==> src/rtl/mips_pkg.sv <==
// Shared constants and types for the HI/LO multiply/divide unit.
package mips_pkg;

    localparam logic [1:0] MD_MULT  = 2'b00;
    localparam logic [1:0] MD_MULTU = 2'b01;
    localparam logic [1:0] MD_DIV   = 2'b10;
    localparam logic [1:0] MD_DIVU  = 2'b11;

    typedef enum logic [1:0] {
        IDLE = 2'd0,
        CALC = 2'd1,
        FIX  = 2'd2
    } md_state_t;

endpackage

==> src/rtl/muldiv_core.sv <==
// Unsigned radix-2 engine: shift-add multiply or restoring divide, one bit per step.
module muldiv_core #(
    parameter int unsigned WIDTH = 32,
    parameter int unsigned CNT_W = 6
) (
    input  logic                 clk,
    input  logic                 rst_n,
    input  logic                 load,
    input  logic                 step,
    input  logic                 is_div,
    input  logic [WIDTH-1:0]     opa,
    input  logic [WIDTH-1:0]     opb,
    output logic                 last_c,
    output logic [2*WIDTH-1:0]   prod,
    output logic [WIDTH-1:0]     quot,
    output logic [WIDTH-1:0]     rem
);

    logic [2*WIDTH-1:0] acc;
    logic [WIDTH-1:0]   shreg;
    logic [WIDTH-1:0]   opb_q;
    logic [CNT_W-1:0]   cnt;
    logic               div_q;

    logic [WIDTH:0]     sum_c;
    logic [WIDTH:0]     rsh_c;
    logic [WIDTH:0]     diff_c;

    // Multiply adds into the upper half then shifts right; divide shifts the
    // next dividend bit into the partial remainder and trial-subtracts.
    always_comb begin
        sum_c  = {1'b0, acc[2*WIDTH-1:WIDTH]} + {1'b0, (shreg[0] ? opb_q : '0)};
        rsh_c  = {acc[WIDTH-1:0], shreg[WIDTH-1]};
        diff_c = rsh_c - {1'b0, opb_q};
    end

    always_ff @(posedge clk or negedge rst_n) begin
        if (!rst_n) begin
            acc   <= '0;
            shreg <= '0;
            opb_q <= '0;
            cnt   <= '0;
            div_q <= 1'b0;
        end else if (load) begin
            acc   <= '0;
            shreg <= opa;
            opb_q <= opb;
            cnt   <= '0;
            div_q <= is_div;
        end else if (step) begin
            cnt <= cnt + 1'b1;
            if (div_q) begin
                acc[WIDTH-1:0] <= diff_c[WIDTH] ? rsh_c[WIDTH-1:0] : diff_c[WIDTH-1:0];
                shreg          <= {shreg[WIDTH-2:0], ~diff_c[WIDTH]};
            end else begin
                acc   <= {sum_c, acc[WIDTH-1:1]};
                shreg <= shreg >> 1;
            end
        end
    end

    assign last_c = (cnt == CNT_W'(WIDTH - 1));
    assign prod   = acc;
    assign quot   = shreg;
    assign rem    = acc[WIDTH-1:0];

endmodule

==> src/rtl/hilo_muldiv.sv <==
// MIPS HI/LO multiply/divide unit: control FSM, sign handling, HI/LO and MTHI/MTLO.
module hilo_muldiv
    import mips_pkg::*;
#(
    parameter int unsigned WIDTH = 32,
    parameter int unsigned CNT_W = 6
) (
    input  logic             clk,
    input  logic             rst_n,
    input  logic             start,
    input  logic [1:0]       op,
    input  logic [WIDTH-1:0] a,
    input  logic [WIDTH-1:0] b,
    input  logic             mthi,
    input  logic             mtlo,
    input  logic [WIDTH-1:0] wdata,
    input  logic             abort,
    output logic             busy,
    output logic             done,
    output logic [WIDTH-1:0] hi,
    output logic [WIDTH-1:0] lo
);

    md_state_t          state;
    logic               div_q, sign_a_q, sign_b_q, b_zero_q;

    logic               is_div_c, is_sgn_c, launch_c, last_c;
    logic [WIDTH-1:0]   a_mag_c, b_mag_c;
    logic [2*WIDTH-1:0] prod, prod_fix_c;
    logic [WIDTH-1:0]   quot, rem, quot_fix_c, rem_fix_c, hi_res_c, lo_res_c;

    always_comb begin
        is_div_c = (op == MD_DIV) || (op == MD_DIVU);
        is_sgn_c = (op == MD_MULT) || (op == MD_DIV);
        a_mag_c  = (is_sgn_c && a[WIDTH-1]) ? -a : a;
        b_mag_c  = (is_sgn_c && b[WIDTH-1]) ? -b : b;
        launch_c = (state == IDLE) && start && !abort;
    end

    muldiv_core #(.WIDTH(WIDTH), .CNT_W(CNT_W)) u_core (
        .clk    (clk),
        .rst_n  (rst_n),
        .load   (launch_c),
        .step   (state == CALC),
        .is_div (is_div_c),
        .opa    (a_mag_c),
        .opb    (b_mag_c),
        .last_c (last_c),
        .prod   (prod),
        .quot   (quot),
        .rem    (rem)
    );

    // Divide by zero leaves the remainder equal to a; the quotient is forced to all ones.
    always_comb begin
        prod_fix_c = (sign_a_q ^ sign_b_q) ? -prod : prod;
        quot_fix_c = (sign_a_q ^ sign_b_q) ? -quot : quot;
        rem_fix_c  = sign_a_q ? -rem : rem;
        hi_res_c   = div_q ? rem_fix_c : prod_fix_c[2*WIDTH-1:WIDTH];
        lo_res_c   = div_q ? (b_zero_q ? '1 : quot_fix_c) : prod_fix_c[WIDTH-1:0];
    end

    always_ff @(posedge clk or negedge rst_n) begin
        if (!rst_n) begin
            state    <= IDLE;
            busy     <= 1'b0;
            done     <= 1'b0;
            hi       <= '0;
            lo       <= '0;
            div_q    <= 1'b0;
            sign_a_q <= 1'b0;
            sign_b_q <= 1'b0;
            b_zero_q <= 1'b0;
        end else begin
            done <= 1'b0;
            case (state)
                IDLE: begin
                    if (launch_c) begin
                        state    <= CALC;
                        busy     <= 1'b1;
                        div_q    <= is_div_c;
                        sign_a_q <= is_sgn_c & a[WIDTH-1];
                        sign_b_q <= is_sgn_c & b[WIDTH-1];
                        b_zero_q <= (b == '0);
                    end else begin
                        if (mthi) hi <= wdata;
                        if (mtlo) lo <= wdata;
                    end
                end
                CALC: begin
                    if (abort) begin
                        state <= IDLE;
                        busy  <= 1'b0;
                    end else if (last_c) begin
                        state <= FIX;
                    end
                end
                FIX: begin
                    state <= IDLE;
                    busy  <= 1'b0;
                    if (!abort) begin
                        hi   <= hi_res_c;
                        lo   <= lo_res_c;
                        done <= 1'b1;
                    end
                end
                default: begin
                    state <= IDLE;
                    busy  <= 1'b0;
                end
            endcase
        end
    end

endmodule

==> config.mk <==
export PLATFORM = ihp-sg13g2
export DESIGN_NAME = hilo_muldiv
export DESIGN_NICKNAME = d
export VERILOG_FILES = /design/src/rtl/mips_pkg.sv /design/src/rtl/muldiv_core.sv /design/src/rtl/hilo_muldiv.sv
export SDC_FILE = /design/constraint.sdc
export NUM_CORES = 1
export LEC_CHECK = 0
export ABC_CLOCK_PERIOD_IN_PS = 7720
export BUFFER_PORTS_ARGS = -buffer_cell sg13g2_buf_4
export CAP_MARGIN = 20
export CORE_MARGIN = 25
export CORE_UTILIZATION = 25
export CTS_BUF_LIST = sg13g2_buf_2 sg13g2_buf_4 sg13g2_buf_8
export CTS_CLUSTER_SIZE = 4
export DETAILED_ROUTE_END_ITERATION = 12
export SLEW_MARGIN = 15
export SYNTH_ARGS = -nofsm -noshare
export SYNTH_HDL_FRONTEND = slang
export SYNTH_SLANG_ARGS = --single-unit
==> constraint.sdc <==
create_clock -name clk -period 7.72 [get_ports clk]
set_clock_uncertainty 0.1 [all_clocks]
set_input_delay 0.772 -clock clk [delete_from_list [all_inputs] [get_ports clk]]
set_output_delay 0.772 -clock clk [all_outputs]
set_load 0.02 [all_outputs]
==> ihp-sg13g2_excerpts/config.mk <==
# Some lines of ihp-sg13g2/config.mk
# The design's config.mk overrides what is set with ?=.
export DONT_USE_CELLS += \
sg13g2_lgcp_1 \
sg13g2_sighold \
sg13g2_slgcp_1 \
sg13g2_dfrbp_2
export MIN_ROUTING_LAYER    ?= Metal2
export MAX_ROUTING_LAYER    ?= Metal5
==> ihp-sg13g2_excerpts/tech.lef <==
# Some lines of ihp-sg13g2/lef/sg13g2_tech.lef
LAYER Metal2
  TYPE ROUTING ;
  DIRECTION VERTICAL ;
  PITCH 0.48 ;
  WIDTH 0.20 ;
END Metal2
LAYER Metal3
  TYPE ROUTING ;
  DIRECTION HORIZONTAL ;
  PITCH 0.42 ;
  WIDTH 0.20 ;
END Metal3
LAYER Metal4
  TYPE ROUTING ;
  DIRECTION VERTICAL ;
  PITCH 0.48 ;
  WIDTH 0.20 ;
END Metal4
LAYER Metal5
  TYPE ROUTING ;
  DIRECTION HORIZONTAL ;
  PITCH 0.42 ;
  WIDTH 0.20 ;
END Metal5
# Some lines of ihp-sg13g2/lef/sg13g2_stdcell.lef
SITE CoreSite
  CLASS CORE ;
  SIZE 0.48 BY 3.78 ;
END CoreSite
==> ihp-sg13g2_excerpts/setRC.tcl <==
# Some lines of ihp-sg13g2/setRC.tcl
# kohm/um and pF/um, for estimates until the routed wires are extracted.
set_layer_rc -layer Metal2 -resistance 2.53519E-03 -capacitance 1.69121E-04
set_layer_rc -layer Metal3 -resistance 1.54329E-03 -capacitance 1.82832E-04
set_layer_rc -layer Metal4 -resistance 6.31424E-04 -capacitance 1.66454E-04
set_layer_rc -layer Metal5 -resistance 6.84051E-04 -capacitance 8.57431E-05
set_wire_rc -signal -resistance 2.07259E-03 -capacitance 1.73072E-04
set_wire_rc -clock -resistance 2.48603E-03 -capacitance 1.44812E-04
==> ihp-sg13g2_excerpts/cells.lib <==
/* An excerpt, not the whole library; the values are those that the flow read. Cells: for some kinds
   of gate, the type with the most total area after synthesis of run 1. It also covers part of the
   worst setup path after synthesis of run 1. Delay tables are given for some arcs of that path, cut
   to the rows and columns near its slews and loads. Where several tables fit an arc's edges, the
   slowest sets its delay; tables that set no delay on this path are left out. The other tables are
   samples, cut to their first index points. Everything else is left out. */
/* ihp-sg13g2/lib/sg13g2_stdcell_typ_1p20V_25C.lib */
library (sg13g2_stdcell_typ_1p20V_25C) {
  delay_model : table_lookup;
  capacitive_load_unit (1,pf);
  leakage_power_unit : "1pW";
  time_unit : "1ns";
  voltage_unit : "1V";
  nom_temperature : 25;
  nom_voltage : 1.2;
  operating_conditions (sg13g2_stdcell_typ_1p20V_25C) {
    process : 1;
    temperature : 25;
    voltage : 1.2;
  }
  power_lut_template (POWER_7x7ds1) {
    variable_1 : input_transition_time;
    variable_2 : total_output_net_capacitance;
  }
  lu_table_template (TIMING_DELAY_7x7ds1) {
    variable_1 : input_net_transition;
    variable_2 : total_output_net_capacitance;
  }
  power_lut_template (passive_POWER_7x1ds1) {
    variable_1 : input_transition_time;
  }
  cell (sg13g2_a21oi_1) {
    area : 9.072;
    cell_leakage_power : 114.477;
    pin (Y) {
      direction : "output";
      function : "!((A1*A2)+B1)";
      max_capacitance : 0.3;
    }
    pin (A1) {
      direction : "input";
      capacitance : 0.00301392;
      rise_capacitance : 0.00298592;
      fall_capacitance : 0.00304192;
    }
    pin (A2) {
      direction : "input";
      capacitance : 0.00304949;
      rise_capacitance : 0.00309582;
      fall_capacitance : 0.00300316;
    }
    pin (B1) {
      direction : "input";
      capacitance : 0.00287829;
      rise_capacitance : 0.0029488;
      fall_capacitance : 0.00280779;
    }
  }
  cell (sg13g2_and4_1) {
    area : 14.5152;
    pin (X) {
      direction : "output";
      function : "(A*B*C*D)";
      max_capacitance : 0.3;
      timing () {
        related_pin : "D";
        timing_sense : positive_unate;
        timing_type : combinational;
        cell_rise (TIMING_DELAY_7x7ds1) {
          index_1 ("0.0186, 0.0966, 0.174, 0.3294");
          index_2 ("0.001, 0.0234");
          values ( \
            "0.139669, 0.222515", \
            "0.167619, 0.250848", \
            "0.188147, 0.272422", \
            "0.219707, 0.306693" \
          );
        }
      }
    }
    pin (A) {
      direction : "input";
      capacitance : 0.00236977;
      rise_capacitance : 0.0023564;
      fall_capacitance : 0.00238314;
    }
    pin (B) {
      direction : "input";
      capacitance : 0.00249579;
      rise_capacitance : 0.00253026;
      fall_capacitance : 0.00246131;
    }
    pin (C) {
      direction : "input";
      capacitance : 0.00249119;
      rise_capacitance : 0.00253497;
      fall_capacitance : 0.00244741;
    }
    pin (D) {
      direction : "input";
      capacitance : 0.00249915;
      rise_capacitance : 0.00255237;
      fall_capacitance : 0.00244592;
    }
  }
  cell (sg13g2_buf_2) {
    area : 9.072;
    pin (X) {
      direction : "output";
      function : "A";
      max_capacitance : 0.6;
      timing () {
        related_pin : "A";
        timing_sense : positive_unate;
        timing_type : combinational;
        cell_rise (TIMING_DELAY_7x7ds1) {
          index_1 ("0.0186, 0.0966");
          index_2 ("0.001, 0.0468, 0.078");
          values ( \
            "0.0560683, 0.126202, 0.169967", \
            "0.0935084, 0.164723, 0.20844" \
          );
        }
      }
    }
    pin (A) {
      direction : "input";
      capacitance : 0.00261926;
      rise_capacitance : 0.002663;
      fall_capacitance : 0.00257552;
    }
  }
  cell (sg13g2_dfrbpq_1) {
    area : 48.9888;
    cell_leakage_power : 510.516;
    pin (Q) {
      direction : "output";
      function : "IQ";
      max_capacitance : 0.3;
    }
    pin (CLK) {
      direction : "input";
      capacitance : 0.00276968;
      rise_capacitance : 0.00296935;
      fall_capacitance : 0.00253673;
      internal_power () {
        rise_power (passive_POWER_7x1ds1) {
          index_1 ("0.0186, 0.0966");
          values ( \
            "0.0110468, 0.0106605" \
          );
        }
      }
    }
    pin (D) {
      direction : "input";
      capacitance : 0.00141962;
      rise_capacitance : 0.00140953;
      fall_capacitance : 0.00142972;
    }
    pin (RESET_B) {
      direction : "input";
      capacitance : 0.00508666;
      rise_capacitance : 0.00509659;
      fall_capacitance : 0.00507838;
    }
    ff (IQ,IQN) {
      clear : "RESET_B'";
      clocked_on : "CLK";
      next_state : "D";
    }
  }
  cell (sg13g2_nand2_1) {
    area : 7.2576;
    cell_leakage_power : 81.2456;
    pin (Y) {
      direction : "output";
      function : "!(A*B)";
      max_capacitance : 0.3;
    }
    pin (A) {
      direction : "input";
      capacitance : 0.00288593;
      rise_capacitance : 0.00292764;
      fall_capacitance : 0.00284422;
    }
    pin (B) {
      direction : "input";
      capacitance : 0.00297812;
      rise_capacitance : 0.00309603;
      fall_capacitance : 0.0028602;
    }
  }
  cell (sg13g2_nand4_1) {
    area : 10.8864;
    pin (Y) {
      direction : "output";
      function : "!(A*B*C*D)";
      max_capacitance : 0.3;
      timing () {
        related_pin : "C";
        timing_sense : negative_unate;
        timing_type : combinational;
        cell_fall (TIMING_DELAY_7x7ds1) {
          index_1 ("0.0186, 0.0966");
          index_2 ("0.001, 0.0234");
          values ( \
            "0.0791897, 0.257114", \
            "0.10484, 0.287102" \
          );
        }
      }
    }
    pin (A) {
      direction : "input";
      capacitance : 0.00287103;
      rise_capacitance : 0.00290247;
      fall_capacitance : 0.00283958;
    }
    pin (B) {
      direction : "input";
      capacitance : 0.00301034;
      rise_capacitance : 0.00310698;
      fall_capacitance : 0.00291369;
    }
    pin (C) {
      direction : "input";
      capacitance : 0.00302907;
      rise_capacitance : 0.00313842;
      fall_capacitance : 0.00291972;
    }
    pin (D) {
      direction : "input";
      capacitance : 0.00299934;
      rise_capacitance : 0.00312127;
      fall_capacitance : 0.00287742;
    }
  }
  cell (sg13g2_nor4_2) {
    area : 21.7728;
    pin (Y) {
      direction : "output";
      function : "!(A+B+C+D)";
      max_capacitance : 0.6;
      timing () {
        related_pin : "D";
        timing_sense : negative_unate;
        timing_type : combinational;
        cell_rise (TIMING_DELAY_7x7ds1) {
          index_1 ("0.0186, 0.0966");
          index_2 ("0.001, 0.0468, 0.078");
          values ( \
            "0.0622659, 0.339914, 0.524625", \
            "0.0865372, 0.365531, 0.550956" \
          );
        }
      }
    }
    pin (A) {
      direction : "input";
      capacitance : 0.00575888;
      rise_capacitance : 0.00569235;
      fall_capacitance : 0.0058254;
    }
    pin (B) {
      direction : "input";
      capacitance : 0.00571716;
      rise_capacitance : 0.00569981;
      fall_capacitance : 0.0057345;
    }
    pin (C) {
      direction : "input";
      capacitance : 0.00567206;
      rise_capacitance : 0.00570015;
      fall_capacitance : 0.00564397;
    }
    pin (D) {
      direction : "input";
      capacitance : 0.00553397;
      rise_capacitance : 0.00571868;
      fall_capacitance : 0.00534926;
    }
  }
  cell (sg13g2_o21ai_1) {
    area : 9.072;
    cell_leakage_power : 126.64;
    pin (Y) {
      direction : "output";
      function : "!((A1+A2)*B1)";
      max_capacitance : 0.3;
      timing () {
        related_pin : "A2";
        timing_sense : negative_unate;
        timing_type : combinational;
        cell_rise (TIMING_DELAY_7x7ds1) {
          index_1 ("0.0186, 0.0966");
          index_2 ("0.001, 0.0234");
          values ( \
            "0.0584838, 0.216364", \
            "0.0878974, 0.251992" \
          );
        }
      }
      internal_power () {
        related_pin : "B1";
        rise_power (POWER_7x7ds1) {
          index_1 ("0.0186, 0.0966, 0.174");
          index_2 ("0.001, 0.0234");
          values ( \
            "0.00172614, 0.00224959", \
            "0.00156982, 0.00200902", \
            "0.00172095, 0.00186158" \
          );
        }
      }
    }
    pin (A1) {
      direction : "input";
      capacitance : 0.00337155;
      rise_capacitance : 0.00346418;
      fall_capacitance : 0.00327892;
    }
    pin (A2) {
      direction : "input";
      capacitance : 0.0033406;
      rise_capacitance : 0.00352754;
      fall_capacitance : 0.00315366;
    }
    pin (B1) {
      direction : "input";
      capacitance : 0.00320963;
      rise_capacitance : 0.00329962;
      fall_capacitance : 0.00311964;
    }
  }
  cell (sg13g2_or4_1) {
    area : 14.5152;
    pin (X) {
      direction : "output";
      function : "(A+B+C+D)";
      max_capacitance : 0.3;
      timing () {
        related_pin : "D";
        timing_sense : positive_unate;
        timing_type : combinational;
        cell_fall (TIMING_DELAY_7x7ds1) {
          index_1 ("0.0186, 0.0966");
          index_2 ("0.001, 0.0234, 0.039");
          values ( \
            "0.140717, 0.227439, 0.269335", \
            "0.166576, 0.253652, 0.295168" \
          );
        }
      }
    }
    pin (A) {
      direction : "input";
      capacitance : 0.00258785;
      rise_capacitance : 0.00260102;
      fall_capacitance : 0.00257468;
    }
    pin (B) {
      direction : "input";
      capacitance : 0.00249715;
      rise_capacitance : 0.00253225;
      fall_capacitance : 0.00246206;
    }
    pin (C) {
      direction : "input";
      capacitance : 0.00246439;
      rise_capacitance : 0.00251537;
      fall_capacitance : 0.00241342;
    }
    pin (D) {
      direction : "input";
      capacitance : 0.00238229;
      rise_capacitance : 0.00248657;
      fall_capacitance : 0.00227801;
    }
  }
  cell (sg13g2_xnor2_1) {
    area : 14.5152;
    cell_leakage_power : 194.767;
    pin (Y) {
      direction : "output";
      function : "!(A^B)";
      max_capacitance : 0.3;
      timing () {
        related_pin : "B";
        timing_sense : positive_unate;
        timing_type : combinational;
        when : "A";
        cell_fall (TIMING_DELAY_7x7ds1) {
          index_1 ("0.0186, 0.0966");
          index_2 ("0.001, 0.0234, 0.039");
          values ( \
            "0.0719399, 0.16319, 0.226812", \
            "0.103958, 0.197621, 0.261463" \
          );
        }
      }
    }
    pin (A) {
      direction : "input";
      capacitance : 0.00562179;
      rise_capacitance : 0.00565498;
      fall_capacitance : 0.0055886;
    }
    pin (B) {
      direction : "input";
      capacitance : 0.00508831;
      rise_capacitance : 0.00510961;
      fall_capacitance : 0.00506701;
    }
  }
}
======== Yosys cells after proc, flatten, opt, wreduce, memory -nomap -nowiden ========
Index checks and enable logic that the tools add are counted.
cells by class
  multiplexer cells ....................... 36
  bitwise gates (word level) .............. 4
  equality and inequality tests ........... 13
  reductions and logical operators ........ 18
  $add $sub $neg .......................... 8
operators with widths
  operator               count
  $mux W32               20
  $mux W64               3
  $neg A32 Y32           4
  $pmux W32 S2           2
  $neg A64 Y64           1
  $add A32 B32 Y33       1
  $sub A33 B32 Y33       1
  $logic_not A32 Y1      1
  $ne A2 B2 Y1 const B   7
  $mux W6                2
  $reduce_and A2 Y1      4
  $reduce_and A4 Y1      2
  $add A6 B1 Y6 const B  1
  $eq A2 B2 Y1 const B   3
  $eq A6 B5 Y1 const B   1
  $mux W2                3
  $logic_and A1 B1 Y1    4
  $logic_not A2 Y1       2
  $mux W1                4
  $pmux W2 S2            1
  $reduce_bool A2 Y1     2
  $ne A3 B3 Y1 const B   1
  $and A1 B1 Y1          2
  $eq A2 B1 Y1 const B   1
  5 further kinds        6
word-level totals
  output and inout port bits .............. 66
  bits of input ports ..................... 104
  flip-flop bits (word level) ............. 207

======== Logic depth before layout (Yosys ltp) ========
Gate-level depths: netlist of run 1.
  depth after elaboration ................. 6
  mapped depth ............................ 19
  depth with buffers taken out ............ 12

======== By module ========
A second synthesis of run 1 with hierarchy kept.
second synthesis, totals
  cells, all modules ...................... 2772
  area, all modules ....................... 35756.9 um^2
modules (own cells, without submodules)
  module       sequential area each (um^2)  cells each  times used  area an instance (um^2)
  muldiv_core  6613.5                       1532        1           20391.4
  hilo_muldiv  3527.2                       1240        1           15365.4

======== Worst setup path after synthesis of run 1 ========
OpenSTA, ideal clock, no wires.
  path kind ............................... input-to-reg
  start point ............................. in a[1]
  end point ............................... reg u_core.shreg[30] (netlist: u_core.quot[30])
  library setup time ...................... 0.128 ns
  required time ........................... 7.492 ns
  arrival ................................. 2.745 ns
  cell stages on the path ................. 17
  slack ................................... 4.746 ns
  cell sequence ........................... buf_4 -> or4_1 -> buf_2 -> or4_1 -> nor4_2 -> and4_1 -> buf_2 -> and4_1 -> buf_2 -> nand4_1 -> or4_1 -> buf_2 -> or4_1 -> nor2_2 -> nor2_1 -> xnor2_1 -> o21ai_1
between the ends
  word-level cells in the longest chain between the ends .. 3
RTL lines
  item                  line               RTL
  start, declared       hilo_muldiv.sv:12  input logic [WIDTH-1:0] a,
  $neg A32 Y32          hilo_muldiv.sv:35  a_mag_c = (is_sgn_c && a[WIDTH-1]) ? -a : a;
  $mux W32              hilo_muldiv.sv:35
  $mux W32              muldiv_core.sv:44  end else if (load) begin
  end signal, assigned  muldiv_core.sv:46  shreg <= opa;
  end signal, assigned  muldiv_core.sv:54  shreg <= {shreg[WIDTH-2:0], ~diff_c[WIDTH]};
  end signal, assigned  muldiv_core.sv:57  shreg <= shreg >> 1;
  end, declared         muldiv_core.sv:20  logic [WIDTH-1:0] shreg;
Every way passes these cells.
A chain may end at the register's enable or synchronous reset.

======== Worst setup path in the final report of run 1 ========
  start point ............................. reg u_core.opb_q[0]
  end point ............................... reg u_core.acc[26] (netlist: u_core.prod[26])
between the ends
  word-level cells in the longest chain between the ends .. 5
RTL lines
  item                           line               RTL
  start, declared                muldiv_core.sv:21  logic [WIDTH-1:0] opb_q;
  start signal, assigned         muldiv_core.sv:47  opb_q <= opb;
  $sub A33 B32 Y33               muldiv_core.sv:34  diff_c = rsh_c - {1'b0, opb_q};
  $mux W32                       muldiv_core.sv:53  acc[WIDTH-1:0] <= diff_c[WIDTH] ? rsh_c[WIDTH-1:0] : diff_c[WIDTH-1:0];
  $mux W32                       muldiv_core.sv:52  if (div_q) begin
  $mux W64                       muldiv_core.sv:50  end else if (step) begin
  $mux W64                       muldiv_core.sv:44
  end signal, assigned by index  muldiv_core.sv:53
  end signal, assigned           muldiv_core.sv:56  acc <= {sum_c, acc[WIDTH-1:1]};
  end, declared                  muldiv_core.sv:19  logic [2*WIDTH-1:0] acc;
Every way passes these cells. The select of a mux whose other input is x is not followed.

======== Use of the excerpt's cells after synthesis of run 1 ========
instances and area
  cell type         count  area of all instances (um^2)
  dfrbpq_1          206    10091.7
  o21ai_1           320    2903.0
  xnor2_1           196    2845.0
  nand2_1           321    2329.7
  a21oi_1           230    2086.6
  buf_2             43     390.1
  nand4_1           24     261.3
  nor4_2            8      174.2
  or4_1             10     145.2
  and4_1            6      87.1
  other types (28)  1320   12630.9
  all cells         2684   33944.7

======== Slew, load and delay along the worst setup path after synthesis of run 1 ========
OpenSTA, ideal clock, no wires.
launch
  path kind ............................... input-to-reg
  arrival at the input port ............... 0.7720 ns
arc by arc
  cell type  timing arc  transitions   input transition (ns)  fanout  output load (pF)  cell delay (ns)  arrival at the output (ns)
  buf_4      A to X      fall to fall  0.0000                 4       0.0146            0.0629           0.8349
  or4_1      A to X      fall to fall  0.0257                 1       0.0026            0.1948           1.0297
  buf_2      A to X      fall to fall  0.0407                 4       0.0104            0.0840           1.1137
  or4_1      D to X      fall to fall  0.0300                 1       0.0054            0.1613           1.2750
  nor4_2     D to Y      fall to rise  0.0496                 3       0.0086            0.1183           1.3933
  and4_1     D to X      rise to rise  0.1358                 1       0.0027            0.1842           1.5776
  buf_2      A to X      rise to rise  0.0383                 3       0.0086            0.0773           1.6548
  and4_1     D to X      rise to rise  0.0306                 1       0.0027            0.1501           1.8050
  buf_2      A to X      rise to rise  0.0376                 4       0.0118            0.0818           1.8868
  nand4_1    C to Y      rise to fall  0.0366                 2       0.0047            0.1144           2.0011
  or4_1      C to X      fall to fall  0.0934                 1       0.0026            0.1969           2.1980
  buf_2      A to X      fall to fall  0.0409                 4       0.0112            0.0853           2.2833
  or4_1      C to X      fall to fall  0.0312                 2       0.0083            0.1987           2.4820
  nor2_2     B to Y      fall to rise  0.0591                 2       0.0061            0.0589           2.5409
  nor2_1     B to Y      rise to fall  0.0504                 1       0.0051            0.0418           2.5828
  xnor2_1    B to Y      fall to fall  0.0479                 1       0.0032            0.0928           2.6756
  o21ai_1    A2 to Y     fall to rise  0.0410                 1       0.0014            0.0699           2.7454
at the end point
  arrival ................................. 2.7454 ns
  required time ........................... 7.4917 ns
  slack ................................... 4.7462 ns

==> impl_metrics.tcl, run 1 <==
set metrics [dict create \
    clk_latency_ns 0.32 \
    crit_arrival_ns 3.26 \
    synth-seq-area-share 0.297 \
    path_class "register to register" \
    syn_nets 2788 \
    vias 19049 \
    num_rows 97 \
    place_congestion 0.575 \
    syn_area_sq_um 33900 \
    drt-initial-drc-count 1345 \
    fmax_ghz 0.314 \
    min_path_type "register to register" \
    setup_tns_ns 0 \
    setup_violations 0 \
    fillerInstances 9299 \
    holdBufCountCts 0 \
    cp-start-kind "register" \
    outcome "finished clean" \
    drtAntennaViolNets 0 \
    start_util 0.252 \
    drt-metal2-wl_microns 45700 \
    syn_area_per_cell_sq_um 12.6 \
    cts.clk_slew.worst_paths_ns 0.03 \
    worstPathMaxFanout 8 \
    tightest_slew_ns 0.511 \
    die_h_microns 418 \
    slew_viol_final 0 \
    final_common_cell "nand2_1" \
    layout-drive-gt1-share 0.0920 \
    fp.dieW_microns 418 \
    io_buffers 169 \
    syn_to_final_growth_pct 8.86 \
    final_nets 2959 \
    yosysWarnings 1 \
    n_antenna_cell 0 \
    hpwl_microns 76600 \
    clkSinkCount 206 \
    core_area_sq_um 135000 \
    grt_antenna_before_repair 0 \
    clock_tree.root_cell "buf_8" \
    top_layer_used "Metal5" \
    overflow 0 \
    layout_common_cells "nand2_1 (321), o21ai_1 (320), buf_1 (283)" \
    grt_pass1_vias 18374 \
    wirelength_microns 92100 \
    grt_max_degree 9 \
    period_share 0.412 \
    period_needed_ns 3.18 \
    post-place-ws_ns 4.56 \
    cts_buffers 61 \
    crit_required_ns 7.80 \
    ir_drop_mv 10.5 \
    clockBufferDepth 3 \
    vias_per_cell 6.67 \
    dr_wl_metal3_microns 42300 \
    metal4WireLength_microns 4070 \
    cts_tree "built" \
    route.detailed.drc 0 \
    h-tree-depth 3 \
    postCtsSetupRepairBufs 0 \
    slew_headroom 0.796 \
    power_density_nw_per_um2 142 \
    syn_inst 2684 \
    grt_use_total 0.0660 \
    rsz0062_at_grt "no" \
    wl_per_cell_microns 32.2 \
    yosysUniqueCellTypes 38 \
    ctsResizeCount 0 \
    drv_cap 0 \
    drv_fanout 0 \
    cp-end-kind "register" \
    grt_first_pass_wirelength_microns 136000 \
    ys_seq_elements 206 \
    worst_slack_ns 4.54 \
    synth-main-ff-cell "dfrbpq_1" \
    n_tap_cell 0 \
    hold_viol_final 0 \
    p_leak_nw 6270 \
    dieArea_sq_um 175000 \
    firstDrtPassIters 5 \
    boundaryPins 170 \
    fin_util 0.274 \
]
-- cells in the mapped netlist, types with 24 or more instances --
master	n	area, sq um
nand2_1	321	2330
nand4_1	24	261
a21o_1	26	330
xor2_1	104	1510
nand2b_1	53	481
nor2_1	235	1710
inv_1	115	626
nor2b_1	50	454
dfrbpq_1	206	10100
xnor2_1	196	2840
a22oi_1	73	792
nor3_1	61	553
o21ai_1	320	2900
mux2_1	27	490
buf_1	259	1880
buf_2	43	390
a221oi_1	49	711
nand3_1	73	662
a21oi_1	230	2090
and2_1	42	381
or2_1	31	281
buf_4	29	421
-- path summary, 6_finish.rpt --
kind | endpoint | from | slack [ns] | cells past startpoint
max | u_core.prod[26]$_DFFE_PN0P_ | u_core.opb_q[0]$_DFFE_PN0P_ | 4.54 | 14
min | lo[29]$_DFFE_PN0P_ | lo[29]$_DFFE_PN0P_ | 0.19 | 2
max reg2reg | u_core.prod[26]$_DFFE_PN0P_ | u_core.opb_q[0]$_DFFE_PN0P_ | 4.54 | 14
min reg2reg | lo[29]$_DFFE_PN0P_ | lo[29]$_DFFE_PN0P_ | 0.19 | 2
max in group asynchronous | u_core.opb_q[7]$_DFFE_PN0P_ | rst_n | 5.69 | 6
min in group asynchronous | u_core.quot[20]$_DFFE_PN0P_ | rst_n | 0.60 | 1
-- stage by stage --
| stage | total power [W] | instance area [sq um] | instances | hold WS, ns |
|---|---|---|---|---|
| finish | 0.00525 | 37000 | 2858 | 0.191 |
| global route | 0.00554 | 37000 | 2858 | 0.206 |
| CTS | 0.00522 | 37000 | 2858 | 0.194 |
| detailed placement | 0.00424 | 35400 | 2792 | 0.186 |
| global placement | 0.00421 | 35400 | 2792 | 0.179 |
| floorplan | 0.00367 | 33900 | 2684 | 0.169 |
-- critical path: stages (launching register included) --
cell and delay (ns):
dfrbpq_1 0.29, nor2b_2 0.18, o21ai_1 0.13, a221oi_1 0.24, nand2_2 0.13, a221oi_1 0.33
a21oi_2 0.17, o21ai_1 0.32, a221oi_1 0.19, o21ai_1 0.14, buf_1 0.21, buf_1 0.23
nand4_1 0.16, xor2_1 0.13, o21ai_1 0.09
-- kinds of logic after synthesis --
logic type | synth area share
DFF | 0.297
AOI/OAI and AO/OA | 0.202
and+or+nand+nor | 0.250
muxes | 0.0144
buffers and inverters | 0.108
xor gates and xnor gates | 0.128
-- flip-flops by register name, indices dropped and copies added (netlist names) --
| name | flops |
|---|---|
| sign_b_q | 1 |
| u_core.cnt | 6 |
| state | 2 |
| hi | 32 |
| u_core.quot | 32 |
| sign_a_q | 1 |
| busy | 1 |
| div_q | 1 |
| b_zero_q | 1 |
| done | 1 |
| u_core.opb_q | 32 |
| u_core.prod | 64 |
| lo | 32 |
-- routing by layer --
metal	up-vias	global-route usage
Metal2	9027	0.158
Metal3	563	0.109
Metal5	-	0
Metal1	9446	-
Metal4	13	0.00229
-- power breakdown --
part	switching, W	internal [W]
Combinational	0.00133	0.000870
Clock	0.000363	0.000615
Sequential	0.000277	0.00179
Total	0.00197	0.00328
-- cell type report --
type,count,area (sq um),share of cell area
clock inverter,1,7.26,0.000196
inverter,115,626,0.0169
sequential,206,10100,0.273
timing repair buffer,452,4510,0.122
multi-input combinational,2019,20200,0.546
clock buffer,65,1530,0.0415
Note: power is estimated with default switching activity, not from simulation.
==> run 2, diff against run 1 <==
--- a/config.mk
+++ b/config.mk
@@ -5,7 +5,7 @@
 export SDC_FILE = /design/constraint.sdc
 export NUM_CORES = 1
 export LEC_CHECK = 0
-export ABC_CLOCK_PERIOD_IN_PS = 7720
+export ABC_CLOCK_PERIOD_IN_PS = 3200
 export BUFFER_PORTS_ARGS = -buffer_cell sg13g2_buf_4
 export CAP_MARGIN = 20
 export CORE_MARGIN = 25
==> constraint.sdc (replaced) <==
create_clock -name clk -period 3.2 [get_ports clk]
set_clock_uncertainty 0.1 [all_clocks]
set_input_delay 0.32 -clock clk [delete_from_list [all_inputs] [get_ports clk]]
set_output_delay 0.32 -clock clk [all_outputs]
set_load 0.02 [all_outputs]
==> impl_metrics.tcl, run 2 (same netlist as run 1, synthesis figures left out) <==
set metrics [dict create \
    outcome "finished clean" \
    switching_share 0.373 \
    internal-power_w 0.00793 \
    path_buf_inv 2 \
    crit_path_cell_trace "nor2b_2 > o21ai_1 > a221oi_1 > nand2_2 > a221oi_1 > a21oi_2 > o21ai_1 > a221oi_1 > o21ai_1 > buf_1 > buf_1 > nand3_1 > xor2_1 > o21ai_1" \
    tightest_slew_ns 0.612 \
    hpwl_microns 77100 \
    p_clk_frac 0.186 \
    path_common_cell "o21ai_1" \
    period_share 0.859 \
    cts_buffers 61 \
    num_rows 97 \
    cpPeakStageDelay_ns 0.28 \
    post-place-ws_ns 0.466 \
    drt-initial-drc-count 1342 \
    pwr-share-comb 0.421 \
    placed_area_sq_um 35600 \
    n_tap_cell 0 \
    drv_cap 0 \
    boundaryPins 170 \
    clock_tree.root_cell "buf_8" \
    p_leak_nw 6250 \
    grt_max_degree 9 \
    period_needed_ns 2.75 \
    clkSinkCount 206 \
    seqPwrFrac 0.393 \
    worstPathMaxFanout 8 \
    r2r_setup_slack_ns 0.45 \
    rsz0062_at_grt "no" \
    layout-drive-gt1-share 0.0920 \
    worst_slack_ns 0.453 \
    path_class "register to register" \
    switchingPower_w 0.00473 \
    min_path_type "input pin to register" \
    largest_reg_flops 64 \
    vias_per_cell 6.61 \
    layout_common_cells "nand2_1 (321), o21ai_1 (320), buf_1 (304)" \
    grt_pass1_vias 18341 \
    power_density_nw_per_um2 341 \
    setup_tns_ns 0 \
    holdBufCountCts 0 \
    h-tree-depth 3 \
    clk_latency_ns 0.33 \
    drv_fanout 0 \
    syn_to_final_growth_pct 9.36 \
    slew_headroom 0.756 \
    cp-start-kind "register" \
    vias 19031 \
    hold_viol_final 0 \
    wl_per_cell_microns 32.1 \
    cp_top_family "compound AO/OA/AOI/OAI gates" \
    grt_use_total 0.0665 \
    clockBufferDepth 3 \
    dieArea_sq_um 175000 \
    fmax_ghz 0.364 \
    final_nets 2982 \
    final_area_sq_um 37100 \
    place_congestion 0.573 \
    crit_arrival_ns 2.83 \
    wirelength_microns 92500 \
    grt_antenna_before_repair 0 \
    setup_violations 0 \
    route.detailed.drc 0 \
    cts_tree "built" \
    overflow 0 \
    io_buffers 169 \
    drtAntennaViolNets 0 \
    fp.dieW_microns 418 \
    crit_required_ns 3.29 \
    die_h_microns 418 \
    slew_viol_final 0 \
    n_antenna_cell 0 \
    start_util 0.252 \
    slowest_stage "dfrbpq_1" \
    ir_drop_mv 9.93 \
    core_area_sq_um 135000 \
    cts.clk_slew.worst_paths_ns 0.03 \
    firstDrtPassIters 7 \
    ctsResizeCount 0 \
    cp-end-kind "register" \
    postCtsSetupRepairBufs 0 \
    final_common_cell "nand2_1" \
    grt_first_pass_wirelength_microns 136000 \
]
==> run 2: layout make-up <==
cell class	instances	area [sq um]
clock inverter	1	7.26
sequential	206	10100
fill	9327	97700
clock buffer	65	1530
multi-input combinational	2019	20200
timing repair buffer	475	4680
inverter	115	626
==> run 2: metal layers <==
| metal | wire [microns] | up-vias | GRT usage |
|---|---|---|---|
| Metal2 | 45300 | 8919 | 0.160 |
| Metal1 | - | 9489 | - |
| Metal3 | 42600 | 616 | 0.109 |
| Metal5 | 41 | - | 0 |
| Metal4 | 4540 | 7 | 0.00121 |
==> run 2: worst paths after layout <==
kind | from | end | cells past startpoint
worst max-delay path | u_core.quot[31]$_DFFE_PN0P_ | u_core.prod[4]$_DFFE_PN0P_ | 14
worst min-delay path | abort | state[0]$_DFFE_PN0P_ | 2
worst max register to register | u_core.quot[31]$_DFFE_PN0P_ | u_core.prod[4]$_DFFE_PN0P_ | 14
worst min register to register | lo[29]$_DFFE_PN0P_ | lo[29]$_DFFE_PN0P_ | 2
max in group asynchronous | rst_n | hi[5]$_DFFE_PN0P_ | 5
min in group asynchronous | rst_n | u_core.quot[20]$_DFFE_PN0P_ | 1
==> run 2: worst register-to-register path: cells and delay by family, from the launching register on <==
family	cells	stage delay (ns)
and+or+nand+nor	3	0.38
buffers and inverters	2	0.41
AOI/OAI and AO/OA	8	1.32
xor gates and xnor gates	1	0.13
DFF	1	0.28
==> run 2: stage by stage <==
step                cells  power [W]  hold WS (ns)   util
floorplan            2684    0.00884         0.169      -
global placement     2815     0.0102         0.181  0.264
detailed placement   2815     0.0102         0.184  0.264
CTS                  2881     0.0126        0.0324  0.275
global route         2881     0.0134        0.0249  0.275
finish               2881     0.0127        0.0642  0.275
==> run 2: power by group through the flow <==
stage / Sequential [W] / Combinational [W] / Clock [W]
after floorplan: 0.00453 / 0.00432 / 0
after global placement: 0.00498 / 0.00521 / 0
after detailed placement: 0.00499 / 0.00525 / 0
after CTS: 0.00497 / 0.00527 / 0.00236
after global routing: 0.00505 / 0.00585 / 0.00248
final: 0.00497 / 0.00533 / 0.00236
